`src/rtl/order_pkg.sv`:
```
`default_nettype none
// ============================================================================
// Package  : order_pkg
// Brief    : Shared types and constants for the order scheduler.
// Revision : 1.0 - initial release
// ============================================================================
package order_pkg;

    typedef logic [3:0] dish_t;

    localparam int NUM_SLOTS      = 4;
    localparam int SERVE_POINTS   = 20;
    localparam int EXPIRE_PENALTY = 10;

    typedef enum logic [1:0] {
        SERVE_IDLE  = 2'd0,
        SERVE_MATCH = 2'd1,
        SERVE_CLEAR = 2'd2,
        SERVE_HOLD  = 2'd3
    } serve_state_e;

    // Dish code 0 means "empty space", so a zero LFSR draw is folded onto 1.
    function automatic dish_t lfsr_to_dish(input logic [2:0] v);
        return (v == 3'd0) ? 4'd1 : {1'b0, v};
    endfunction

endpackage
`default_nettype wire

```
`src/rtl/lfsr8.sv`:
```
`default_nettype none
// ============================================================================
// Module   : lfsr8
// Brief    : Free-running 8-bit Fibonacci LFSR, x^8+x^6+x^5+x^4+1, seeded on reset.
// Revision : 1.0 - initial release
// ============================================================================
module lfsr8 #(
    parameter int OUT_W = 8
) (
    input  logic             clock,
    input  logic             reset,
    input  logic [7:0]       seed,
    output logic [OUT_W-1:0] lfsr
);
    logic [7:0] lfsr_q;
    logic [7:0] lfsr_d;

    always_comb begin
        lfsr_d = {lfsr_q[6:0], lfsr_q[7] ^ lfsr_q[5] ^ lfsr_q[4] ^ lfsr_q[3]};
    end

    always_ff @(posedge clock or negedge reset) begin
        if (!reset) begin
            lfsr_q <= seed;
        end else begin
            lfsr_q <= lfsr_d;
        end
    end

    assign lfsr = lfsr_q[OUT_W-1:0];

endmodule
`default_nettype wire

```
`src/rtl/order_scheduler.sv`:
```
`default_nettype none
// ============================================================================
// Module   : order_scheduler
// Brief    : Spawns timed dish orders into four slots and serves them from two
//            serving spaces, keeping a saturating score.
// Options  : ORDER_SCHED_PENALTY_EN - deduct points for every expired order
// Revision : 1.0 - initial release
// ============================================================================
module order_scheduler
    import order_pkg::*;
#(
    parameter int FRAMES_PER_SEC = 60,
    parameter int SPAWN_PERIOD   = 8,
    parameter int ORDER_LIFE     = 20
) (
    input  logic        clock,
    input  logic        reset,
    input  logic        vsync,
    input  logic        timer_go,
    input  logic [7:0]  check_spaces,
    output logic        clear_space0,
    output logic        clear_space1,
    output logic [3:0]  orders,
    output logic [15:0] order_dishes,
    output logic [19:0] order_times,
    output logic [9:0]  point_total,
    output logic        expired_pulse
);
    localparam int FRAME_W = (FRAMES_PER_SEC > 1) ? $clog2(FRAMES_PER_SEC) : 1;
    localparam int SPAWN_W = (SPAWN_PERIOD > 1) ? $clog2(SPAWN_PERIOD) : 1;
    localparam int SLOT_W  = $clog2(NUM_SLOTS);
    localparam logic [FRAME_W-1:0] FRAME_LAST = FRAME_W'(FRAMES_PER_SEC - 1);
    localparam logic [SPAWN_W-1:0] SPAWN_LAST = SPAWN_W'(SPAWN_PERIOD - 1);
    localparam logic [4:0]         LIFE_INIT  = 5'(ORDER_LIFE);
    localparam logic [7:0]         LFSR_SEED  = 8'hA5;
    localparam logic [9:0]         POINT_MAX  = 10'd1023;

    logic                          vsync_q;
    logic [FRAME_W-1:0]            frame_q, frame_d;
    logic [SPAWN_W-1:0]            spawn_q, spawn_d;
    logic [NUM_SLOTS-1:0]          valid_q, valid_d;
    dish_t [NUM_SLOTS-1:0]         dish_q, dish_d;
    logic [NUM_SLOTS-1:0][4:0]     time_q, time_d;
    serve_state_e                  state_q, state_d;
    logic                          grant_q, grant_d;
    logic                          rr_q, rr_d;
    logic [SLOT_W-1:0]             match_q, match_d;
    logic [9:0]                    points_q, points_d;
    logic                          expired_q, expired_d;

    logic [2:0]                    lfsr_low;
    logic                          frame_tick, sec_tick, spawn_now;
    dish_t                         space0, space1, granted_code;
    logic                          hit_found, free_found, protect_en, served;
    logic [SLOT_W-1:0]             hit_idx, free_idx, protect_idx;
    logic [2:0]                    expire_cnt;
    logic [11:0]                   gain, penalty, sum, net;

    lfsr8 #(
        .OUT_W (3)
    ) u_lfsr (
        .clock (clock),
        .reset (reset),
        .seed  (LFSR_SEED),
        .lfsr  (lfsr_low)
    );

    assign space0       = check_spaces[3:0];
    assign space1       = check_spaces[7:4];
    assign granted_code = grant_q ? space1 : space0;

    always_comb begin
        frame_tick = timer_go & vsync & ~vsync_q;
        sec_tick   = frame_tick & (frame_q == FRAME_LAST);
        spawn_now  = sec_tick & (spawn_q == SPAWN_LAST);
        frame_d    = frame_q;
        spawn_d    = spawn_q;
        if (frame_tick) begin
            frame_d = sec_tick ? '0 : frame_q + 1'b1;
        end
        if (sec_tick) begin
            spawn_d = spawn_now ? '0 : spawn_q + 1'b1;
        end
    end

    // Lowest-index valid slot holding the granted dish; lowest free slot for spawns.
    always_comb begin
        hit_found  = 1'b0;
        hit_idx    = '0;
        free_found = 1'b0;
        free_idx   = '0;
        for (int i = NUM_SLOTS - 1; i >= 0; i--) begin
            if (valid_q[i] && (dish_q[i] == granted_code)) begin
                hit_found = 1'b1;
                hit_idx   = SLOT_W'(i);
            end
            if (!valid_q[i]) begin
                free_found = 1'b1;
                free_idx   = SLOT_W'(i);
            end
        end
    end

    always_comb begin
        state_d = state_q;
        grant_d = grant_q;
        rr_d    = rr_q;
        match_d = match_q;
        case (state_q)
            SERVE_IDLE: begin
                if ((space0 != 4'd0) || (space1 != 4'd0)) begin
                    grant_d = ((space0 != 4'd0) && (space1 != 4'd0)) ? rr_q : (space1 != 4'd0);
                    rr_d    = ~rr_q;
                    state_d = SERVE_MATCH;
                end
            end
            SERVE_MATCH: begin
                match_d = hit_idx;
                state_d = hit_found ? SERVE_CLEAR : SERVE_IDLE;
            end
            SERVE_CLEAR: state_d = SERVE_HOLD;
            SERVE_HOLD: begin
                if (granted_code == 4'd0) begin
                    state_d = SERVE_IDLE;
                end
            end
            default: state_d = SERVE_IDLE;
        endcase
        if (!timer_go) begin
            state_d = SERVE_IDLE;
        end
    end

    // A slot being served cannot expire underneath the serve.
    always_comb begin
        protect_en  = (state_q == SERVE_CLEAR) || ((state_q == SERVE_MATCH) && hit_found);
        protect_idx = (state_q == SERVE_CLEAR) ? match_q : hit_idx;
        served      = (state_q == SERVE_CLEAR);
        valid_d     = valid_q;
        dish_d      = dish_q;
        time_d      = time_q;
        expire_cnt  = 3'd0;
        for (int i = 0; i < NUM_SLOTS; i++) begin
            if (valid_q[i] && sec_tick) begin
                if (time_q[i] != 5'd0) begin
                    time_d[i] = time_q[i] - 5'd1;
                end else if (!(protect_en && (protect_idx == SLOT_W'(i)))) begin
                    valid_d[i] = 1'b0;
                    expire_cnt = expire_cnt + 3'd1;
                end
            end
        end
        if (served) begin
            valid_d[match_q] = 1'b0;
        end
        if (spawn_now && free_found) begin
            valid_d[free_idx] = 1'b1;
            time_d[free_idx]  = LIFE_INIT;
            dish_d[free_idx]  = lfsr_to_dish(lfsr_low);
        end
        expired_d = (expire_cnt != 3'd0);
    end

    always_comb begin
        gain = served ? 12'(SERVE_POINTS) : 12'd0;
`ifdef ORDER_SCHED_PENALTY_EN
        penalty = 12'(EXPIRE_PENALTY) * {9'd0, expire_cnt};
`else
        penalty = 12'd0;
`endif
        sum = {2'b00, points_q} + gain;
        net = sum - penalty;
        if (sum < penalty) begin
            points_d = '0;
        end else if (net > {2'b00, POINT_MAX}) begin
            points_d = POINT_MAX;
        end else begin
            points_d = net[9:0];
        end
    end

    always_ff @(posedge clock or negedge reset) begin
        if (!reset) begin
            vsync_q   <= 1'b0;
            frame_q   <= '0;
            spawn_q   <= '0;
            valid_q   <= '0;
            dish_q    <= '0;
            time_q    <= '0;
            state_q   <= SERVE_IDLE;
            grant_q   <= 1'b0;
            rr_q      <= 1'b0;
            match_q   <= '0;
            points_q  <= '0;
            expired_q <= 1'b0;
        end else begin
            vsync_q   <= vsync;
            frame_q   <= frame_d;
            spawn_q   <= spawn_d;
            valid_q   <= valid_d;
            dish_q    <= dish_d;
            time_q    <= time_d;
            state_q   <= state_d;
            grant_q   <= grant_d;
            rr_q      <= rr_d;
            match_q   <= match_d;
            points_q  <= points_d;
            expired_q <= expired_d;
        end
    end

    assign clear_space0  = (state_q == SERVE_CLEAR) && !grant_q;
    assign clear_space1  = (state_q == SERVE_CLEAR) && grant_q;
    assign orders        = valid_q;
    assign order_dishes  = dish_q;
    assign order_times   = time_q;
    assign point_total   = points_q;
    assign expired_pulse = expired_q;

endmodule
`default_nettype wire

```
`config.mk`:
```
export PLATFORM = ihp-sg13g2
export DESIGN_NAME = order_scheduler
export DESIGN_NICKNAME = d
export VERILOG_FILES = /design/src/rtl/order_pkg.sv /design/src/rtl/lfsr8.sv /design/src/rtl/order_scheduler.sv
export SDC_FILE = /design/constraint.sdc
export NUM_CORES = 1
export LEC_CHECK = 0
export ABC_CLOCK_PERIOD_IN_PS = 1980
export BUFFER_PORTS_ARGS = -buffer_cell sg13g2_buf_2
export CAP_MARGIN = 20
export CORE_MARGIN = 20
export CORE_UTILIZATION = 40
export CTS_CLUSTER_DIAMETER = 150
export DETAILED_ROUTE_END_ITERATION = 12
export GPL_TIMING_DRIVEN = 0
export HOLD_SLACK_MARGIN = 0.12
export PLACE_DENSITY = 0.73
export SYNTH_ARGS = -nofsm -noshare
export SYNTH_HDL_FRONTEND = slang
export SYNTH_SLANG_ARGS = --single-unit
export TNS_END_PERCENT = 10
```
`constraint.sdc`:
```
create_clock -name clock -period 1.98 [get_ports clock]
set_clock_uncertainty 0.2 [all_clocks]
set_input_delay 0 -clock clock [delete_from_list [all_inputs] [get_ports clock]]
set_output_delay 0 -clock clock [all_outputs]
set_load 0.05 [all_outputs]
```
==> results_dict.tcl, run 1 <==
set metrics [dict create \
    yosysMostFrequentCell "dfrbpq_1" \
    area_delta_synth_final_pct 27.4 \
    final_antenna_net_count 0 \
    wl_metal4_um 165 \
    drt_wl_total_um 12800 \
    yosys-top-cells-area "dfrbpq_1 54%, xnor2_1 6.2%, o21ai_1 5.3%" \
    portBuffers 60 \
    yosysTopAreaCellShare_pct 54.1 \
    p_leak_nw 499 \
    yosysTopAreaCell "dfrbpq_1" \
    worst_pin_slew_ps 358 \
    power_density_nw_per_um2 495 \
    nFillCells 820 \
    timing.fmax_mhz 527 \
    cts_max_level 4 \
    relSlewSlack_pct 85.7 \
    hold_class "reg -> reg" \
    syn_avg_cell_area_um2 17.8 \
    grt_pass1_wl_um 20100 \
    grt_pass1_vias 3053 \
    clock_latency_ps 330 \
    die_x_um 166 \
    synth_cells 355 \
    total_power_mw 3.99 \
    critPathKind "reg -> reg" \
    critPathMaxFanout 8 \
    wl_metal2_um 7170 \
    hold_viol_final 0 \
    r2r_cells 10 \
    gr-total-overflow 0 \
    drc 0 \
    slew_violations 0 \
    min_from "order_times[9]" \
    min_period_over_period_pct 95.9 \
    drt_pre_antenna_iters 4 \
    endpoint_kind "flip-flop" \
    hold-worst-slack_ps 118 \
    rsz0062_at_grt "yes" \
    metal3RoutedLength_um 5480 \
    finish.utilization_pct 53.3 \
    start_kind "flip-flop" \
    drv_fanout 1 \
    nWellTaps 0 \
    die_height_um 166 \
    synthesis.area_um2 6330 \
    cts.clk_slew.worst_paths_ps 30 \
    rrSetupSlack_ps 80 \
    setup_viol 0 \
    ys_dominant_reg_cell "dfrbpq_1" \
    ioPinCount 65 \
    drv_cap 0 \
    rr_endpoint "order_times[8]" \
    grt_max_degree 17 \
    clockRootBuffer "buf_4" \
    vias_per_cell 5.93 \
    n_antenna_cell 0 \
    hold_path_end "order_times[9]" \
    tritoncts "done" \
    min_path_cells 2 \
    regToRegStartpoint "vsync_q" \
    hpwlAfterDp_um 9570 \
    first_iter_violations 161 \
    cts_buffers 17 \
    crit_arrival_ps 1910 \
    cts.sinks 70 \
    synth_seq_area_share_pct 54.1 \
    ys_ff_latch 70 \
    die_area_um2 27500 \
    crit_required_ps 2000 \
    start_util_pct 41.8 \
    irDropWorstVdd_v 0.0100 \
    dr_total_vias 2949 \
    status "complete, but fails checks" \
    final_layout_size_suffix_gt1_share_pct 19.1 \
    failed_checks "max-fanout violations" \
    track_usage_pct 6.41 \
    gp_congestion 0.522 \
    min_period_ps 1900 \
    synth.distinct_cells 33 \
    synthTopCellsByCount "70 x dfrbpq_1, 37 x o21ai_1, 33 x nand2_1" \
    core_um2 15200 \
    clock_path_buffers 2 \
    antenna_found_initial 0 \
    wl_per_cell_um 25.8 \
    nets 501 \
    placementRows 32 \
    yosys_warnings 1 \
]
what timing repair did:
| action | in CTS | in global routing |
|---|---|---|
| hold buffers | 34 | 2 |
| pin swaps | 1 | 9 |
| endpoints found under the setup margin | 25 | 25 |
| endpoints found under the hold margin | 45 | 2 |
| setup buffers | 1 | 0 |
| gates resized for setup | 4 | 5 |
worst max-delay path, stage by stage (launching register included):
cell and delay [ps]:
dfrbpq_1 160, nand3b_1 170, nor3_2 140, and2_2 160, and4_1 160, buf_8 80
buf_4 110, nand2_2 140, or3_1 210, mux2_1 150, and2_1 90
registers in the layout (all words and copies together), names as in the netlist:
name,count
order_times,20
order_dishes,12
point_total,9
u_lfsr.lfsr_q,8
frame_q,6
orders,4
spawn_q,3
match_q,2
state_q,2
expired_pulse,1
grant_q,1
rr_q,1
vsync_q,1
cell families after synthesis:
group / share of synthesized area, %
compound gates: 10.6
other cells: 0.115
mux: 4.87
xor+xnor: 7.33
buf+inv: 3.70
simple gates: 19.2
flops: 54.1
layout by cell type, fill, tap and decap left out:
| cell | synthesis | routed |
|---|---|---|
| nand2_2 | 2 | 3 |
| mux2_2 | 0 | 2 |
| tielo | 1 | 4 |
| nand2_1 | 33 | 32 |
| buf_2 | 3 | 64 |
| nor2_1 | 22 | 22 |
| buf_1 | 7 | 21 |
| nand4_1 | 6 | 6 |
| xnor2_1 | 27 | 27 |
| or4_1 | 3 | 3 |
| and3_1 | 3 | 3 |
| a21oi_1 | 19 | 18 |
| nor4_1 | 5 | 5 |
| nor3_1 | 9 | 9 |
| xor2_1 | 5 | 5 |
| nand3b_1 | 2 | 2 |
| mux2_1 | 17 | 15 |
| and2_2 | 1 | 1 |
| dfrbpq_1 | 70 | 70 |
| and2_1 | 15 | 15 |
| a21oi_2 | 1 | 2 |
| a221oi_1 | 2 | 2 |
| a21o_1 | 6 | 6 |
| nor3_2 | 2 | 2 |
| a22oi_1 | 4 | 4 |
| nand3_1 | 5 | 5 |
| nand2b_1 | 5 | 5 |
| and4_1 | 2 | 2 |
| buf_4 | 0 | 3 |
| dlygate4sd3_1 | 0 | 35 |
| or2_1 | 5 | 5 |
| nor2b_1 | 9 | 9 |
| or3_1 | 5 | 5 |
| o21ai_1 | 37 | 37 |
| inv_1 | 20 | 30 |
| buf_8 | 2 | 18 |
how the worst max path moves through the flow:
stage / start / endpoint
2_1_floorplan: vsync_q / order_times[18]
3_3_place_gp: grant_q / orders[2]
3_5_place_dp: vsync_q / order_dishes[5]
4_1_cts: vsync_q / order_dishes[13]
5_1_grt: vsync_q / expired_pulse
6_report: vsync_q / order_times[8]
stage by stage:
step / setup TNS (ps) / instance area (µm²) / setup slack [ps] / instances
2_1_floorplan: 0 / 6360 / 303 / 358
3_3_place_gp: 0 / 6900 / 173 / 418
3_5_place_dp: -2350 / 7020 / -209 / 434
4_1_cts: 0 / 8030 / 9.36 / 496
5_1_grt: -74.7 / 8070 / -30.9 / 497
6_report: 0 / 8070 / 81.5 / 497
where the power goes:
group | total [mW] | switching (mW) | internal (mW)
Sequential | 2.24 | 0.111 | 2.13
Clock | 1.02 | 0.397 | 0.623
Combinational | 0.736 | 0.426 | 0.310
final cells by class:
cell class	instances	area, µm²	share of cell area (%)
flip-flops and latches	70	3430	42.5
multi-input cells	252	2680	33.2
repair buffers	112	1260	15.6
clock buffers	17	392	4.86
plain buffers	12	125	1.55
inverters	20	109	1.35
clock inverters	10	54.4	0.674
tie cells	4	29.0	0.360
layer usage:
| metal | share of wire, % | global-route usage, % |
|---|---|---|
| Metal2 | 56 | 16.6 |
| Metal5 | 0 | 0 |
| Metal3 | 43 | 9.84 |
| Metal4 | 1.3 | 0 |
Power figures use the tool's default switching activity.
==> run 2, diff against run 1 <==
--- a/config.mk
+++ b/config.mk
@@ -15,6 +15,7 @@
 export GPL_TIMING_DRIVEN = 0
 export HOLD_SLACK_MARGIN = 0.12
 export PLACE_DENSITY = 0.73
+export REMOVE_ABC_BUFFERS = 1
 export SYNTH_ARGS = -nofsm -noshare
 export SYNTH_HDL_FRONTEND = slang
 export SYNTH_SLANG_ARGS = --single-unit
==> results_dict.tcl, run 2 (synthesis results as in run 1) <==
set metrics [dict create \
    drc 0 \
    drt_wl_total_um 12400 \
    cts.sinks 70 \
    dr_total_vias 2906 \
    grt_pass1_vias 3073 \
    start_kind "flip-flop" \
    placementRows 32 \
    final_layout_size_suffix_gt1_share_pct 18.2 \
    portBuffers 60 \
    place_inst 422 \
    clock_latency_ps 330 \
    cts.clk_slew.worst_paths_ps 30 \
    grt_pass1_wl_um 19900 \
    clock_path_buffers 2 \
    gr-total-overflow 0 \
    hold_viol_final 0 \
    cts_max_level 4 \
    track_usage_pct 6.27 \
    clockRootBuffer "buf_4" \
    antenna_found_initial 0 \
    hpwlAfterDp_um 9300 \
    die_height_um 166 \
    nFillCells 827 \
    dpl-instance-area_um2 6890 \
    p_leak_nw 504 \
    critPathKind "reg -> reg" \
    grt_use_metal3_pct 9.67 \
    final_common_cell "dfrbpq_1" \
    use_metal4_pct 0 \
    wl_per_cell_um 25.4 \
    timing.fmax_mhz 521 \
    ioPinCount 65 \
    rsz0062_at_grt "yes" \
    cts_buffers 17 \
    power_frac_clock_pct 25.8 \
    grt.busiest_layer "Metal2" \
    crit_required_ps 2000 \
    final_antenna_net_count 0 \
    largest_reg_flops 20 \
    final_cell_mix "69 x dfrbpq_1, 61 x buf_2, 37 x o21ai_1" \
    finish.utilization_pct 52.5 \
    critPathSlowestCell "or3_1" \
    grtUsagemetal2_pct 16.2 \
    postLayoutCellArea_um2 7960 \
    status "complete, but fails checks" \
    min_period_over_period_pct 96.9 \
    drv_cap 0 \
    die_x_um 166 \
    crit_buf_inv 2 \
    worst_pin_slew_ps 340 \
    drv_fanout 1 \
    critPathMaxFanout 8 \
    failed_checks "max-fanout violations" \
    p_int_mw 3.03 \
    fin_tns_setup_ps 0 \
    min_period_ps 1920 \
    relSlewSlack_pct 86.4 \
    area_delta_synth_final_pct 25.7 \
    grt_max_degree 17 \
    setup_viol 0 \
    irDropWorstVdd_v 0.00747 \
    n_antenna_cell 0 \
    crit_arrival_ps 1930 \
    drt_pre_antenna_iters 4 \
    start_util_pct 41.8 \
    slowest_delay_ps 200 \
    power_density_nw_per_um2 496 \
    crit_chain "nand3b_1, nor3_2, and2_2, and4_1, buf_1, buf_4, nand2_2, or3_1, mux2_1, and2_1" \
    p_comb_share_pct 17.1 \
    die_area_um2 27500 \
    p_seq_share_pct 57.1 \
    swShare_pct 23.2 \
    slew_violations 0 \
    core_um2 15200 \
    gp_congestion 0.515 \
    total_power_mw 3.94 \
    endpoint_kind "flip-flop" \
    finalNonFillerCells 488 \
    hold_class "reg -> reg" \
    nets 492 \
    p_switching_mw 0.917 \
    vias_per_cell 5.95 \
    nWellTaps 0 \
    tritoncts "done" \
    critPathTopFamily "simple AND/OR/NAND/NOR gates" \
    first_iter_violations 114 \
]
==> run 2: cell types whose count changed in the layout (fill, tap and decap cells not counted), moves of 2 or more <==
cell and change:
buf_1 -3, buf_2 -3, buf_8 -2, mux2_1 +2, mux2_2 -2
==> run 2: final cells by class <==
type,count,area [µm²],area share [%]
tie,4,29.0,0.365
timing repair buffer,115,1270,15.9
multi-input combinational,252,2680,33.6
clock buffer,17,392,4.92
sequential,70,3430,43.1
inverter,20,109,1.37
clock inverter,10,54.4,0.684
==> run 2: power by group through the flow <==
| stage | Clock, mW | Sequential (mW) | Combinational, mW |
|---|---|---|---|
| finish | 1.02 | 2.25 | 0.675 |
| global route | 1.10 | 2.27 | 0.729 |
| CTS | 1.03 | 2.25 | 0.671 |
| detailed placement | 0 | 2.28 | 0.614 |
| global placement | 0 | 2.27 | 0.596 |
| floorplan | 0 | 2.38 | 0.313 |
==> run 2: worst reg2reg max path, delay by kind of cell, from the launching register on <==
| family | cells | stage delay [ps] |
|---|---|---|
| buffers and inverters | 2 | 260 |
| muxes | 1 | 140 |
| DFF | 1 | 170 |
| and+or+nand+nor | 7 | 1030 |
==> run 2: final timing paths <==
| path | from | endpoint | depth (start not counted) | slack, ps |
|---|---|---|---|---|
| worst max-delay path | vsync_q | order_times[8] | 10 | 60 |
| worst min-delay path | order_dishes[10] | order_dishes[10] | 2 | 120 |
| worst max register to register | vsync_q | order_times[8] | 10 | 60 |
| worst min register to register | order_dishes[10] | order_dishes[10] | 2 | 120 |
| max in group asynchronous | reset | u_lfsr.lfsr_q[5] | 5 | 790 |
| min in group asynchronous | reset | state_q[0] | 3 | 210 |
==> run 2: repair_timing <==
| action | 4_1_cts | 5_1_grt |
|---|---|---|
| setup endpoints to repair | 14 | 13 |
| hold endpoints to repair | 44 | 3 |
| setup buffers | 4 | 1 |
| cloned | 0 | 0 |
| hold buffers | 33 | 2 |
| gates resized for setup | 2 | 5 |
| pin swaps | 1 | 2 |
==> run 2: layer usage <==
| metal | share of wire (%) | wire, µm |
|---|---|---|
| Metal2 | 55 | 6790 |
| Metal3 | 43 | 5290 |
| Metal5 | 0 | 0 |
| Metal4 | 2.6 | 328 |
==> run 2: metrics by stage <==
step | worst slack (ps) | hold slack, ps
floorplan | 144 | -168
global placement | -120 | -97.8
detailed placement | -214 | -96.1
CTS | 11.9 | 121
global route | -33.2 | 139
finish | 61.6 | 116
==> run 3, diff against run 2 <==
--- a/config.mk
+++ b/config.mk
@@ -6,7 +6,7 @@
 export NUM_CORES = 1
 export LEC_CHECK = 0
 export ABC_CLOCK_PERIOD_IN_PS = 1980
-export BUFFER_PORTS_ARGS = -buffer_cell sg13g2_buf_2
+export BUFFER_PORTS_ARGS = -buffer_cell sg13g2_buf_1
 export CAP_MARGIN = 20
 export CORE_MARGIN = 20
 export CORE_UTILIZATION = 40
==> results_dict.tcl, run 3 (synthesis results as in run 1) <==
set metrics [dict create \
    postLayoutCellArea_um2 7790 \
    status "complete, but fails checks" \
    start_kind "flip-flop" \
    nFillCells 843 \
    die_height_um 166 \
    critPathTopFamily "simple AND/OR/NAND/NOR gates" \
    place_inst 421 \
    failed_checks "max-fanout violations" \
    crit_required_ps 1990 \
    track_usage_pct 6.03 \
    clock_latency_ps 330 \
    hold_viol_final 0 \
    slowest_delay_ps 260 \
    n_antenna_cell 0 \
    drv_fanout 1 \
    clock_path_buffers 2 \
    largest_reg_flops 20 \
    wl_per_cell_um 24.8 \
    drv_cap 0 \
    multi_input_area_um2 2660 \
    nWellTaps 0 \
    min_period_over_period_pct 95.2 \
    min_period_ps 1890 \
    critPathSlowestCell "or4_1" \
    worst_pin_slew_ps 386 \
    portBuffers 60 \
    gr-total-overflow 0 \
    endpoint_kind "flip-flop" \
    timing.fmax_mhz 530 \
    crit_arrival_ps 1900 \
    grt_pass1_wl_um 19200 \
    crit_buf_inv 3 \
    relSlewSlack_pct 84.6 \
    die_x_um 166 \
    p_leak_nw 511 \
    fin_tns_setup_ps 0 \
    area_delta_synth_final_pct 22.9 \
    finalNonFillerCells 486 \
    ioPinCount 65 \
    final_common_cell "buf_1" \
    critPathMaxFanout 8 \
    final_layout_size_suffix_gt1_share_pct 5.97 \
    critPathKind "reg -> reg" \
    hold_class "reg -> reg" \
    drt_wl_total_um 12000 \
    tritoncts "done" \
    drc 0 \
    die_area_um2 27500 \
    cpMostUsedCell "buf_4" \
    power_density_nw_per_um2 503 \
    nets 490 \
    cts.clk_slew.worst_paths_ps 30 \
    hpwlAfterDp_um 9090 \
    drt_pre_antenna_iters 4 \
    seqCellArea_um2 3430 \
    cts.sinks 70 \
    cts_buffers 17 \
    final_cell_mix "79 x buf_1, 69 x dfrbpq_1, 37 x o21ai_1" \
    irDropWorstVdd_v 0.00652 \
    clockRootBuffer "buf_4" \
    grt_max_degree 17 \
    vias_per_cell 5.84 \
    crit_chain "nand3b_1, nor3_2, and2_2, and4_1, buf_2, buf_4, nand2_2, or4_1, buf_4, mux2_1" \
    start_util_pct 41.8 \
    finalWorstSetupSlack_ps 94.3 \
    setup_viol 0 \
    dr_total_vias 2839 \
    antenna_found_initial 0 \
    first_iter_violations 108 \
    dpl-instance-area_um2 6770 \
    core_um2 15200 \
    grt_pass1_vias 2965 \
    gp_congestion 0.514 \
    slew_violations 0 \
    placementRows 32 \
    pre_cts_ws_ps -214 \
    cts_max_level 4 \
    total_power_mw 3.92 \
    final_antenna_net_count 0 \
]
-- run 3: worst reg2reg max path, delay by kind of cell (launching register included) --
| family | cells | stage delay (ps) |
|---|---|---|
| muxes | 1 | 140 |
| and+or+nand+nor | 6 | 920 |
| buffers and inverters | 3 | 360 |
| DFF | 1 | 170 |
-- run 3: what timing repair did --
action                     CTS  global route
hold buffers                29             0
setup buffers                2             7
setup endpoints to repair   14            14
resized for setup            3             3
hold endpoints to repair    43             0
pin swaps                    1             2
-- run 3: final timing paths --
path	from	endpoint	slack, ps	cells past startpoint
worst max-delay path	vsync_q	order_dishes[12]	90	10
worst min-delay path	order_dishes[6]	order_dishes[6]	120	2
worst max register to register	vsync_q	order_dishes[12]	90	10
worst min register to register	order_dishes[6]	order_dishes[6]	120	2
max in group asynchronous	reset	order_dishes[10]	680	5
min in group asynchronous	reset	point_total[7]	270	3
-- run 3: cell type report --
type / instances / area share (%)
tie cells: 4 / 0.373
multi-input cells: 252 / 34.2
clock buffers: 17 / 5.03
repair buffers: 113 / 14.2
inverters: 20 / 1.40
clock inverters: 10 / 0.699
flip-flops and latches: 70 / 44.1
-- run 3: layer usage --
layer | routed length, µm | GRT usage [%] | part of all wire, %
Metal4 | 174 | 0.0974 | 1.4
Metal2 | 6780 | 15.3 | 56
Metal5 | 0 | 0 | 0
Metal3 | 5080 | 9.38 | 42
-- run 3: power breakdown --
part | switching (mW) | internal [mW] | total [mW]
clock network | 0.393 | 0.623 | 1.02
logic | 0.397 | 0.251 | 0.647
registers | 0.127 | 2.13 | 2.25
-- run 3: through the flow --
step | utilization [%] | hold WS, ps
final | 51.4 | 117
after global routing | 51.4 | 134
after CTS | 50.9 | 120
after detailed placement | 44.7 | -96.3
after global placement | 44.0 | -94.8
after floorplan | - | -168
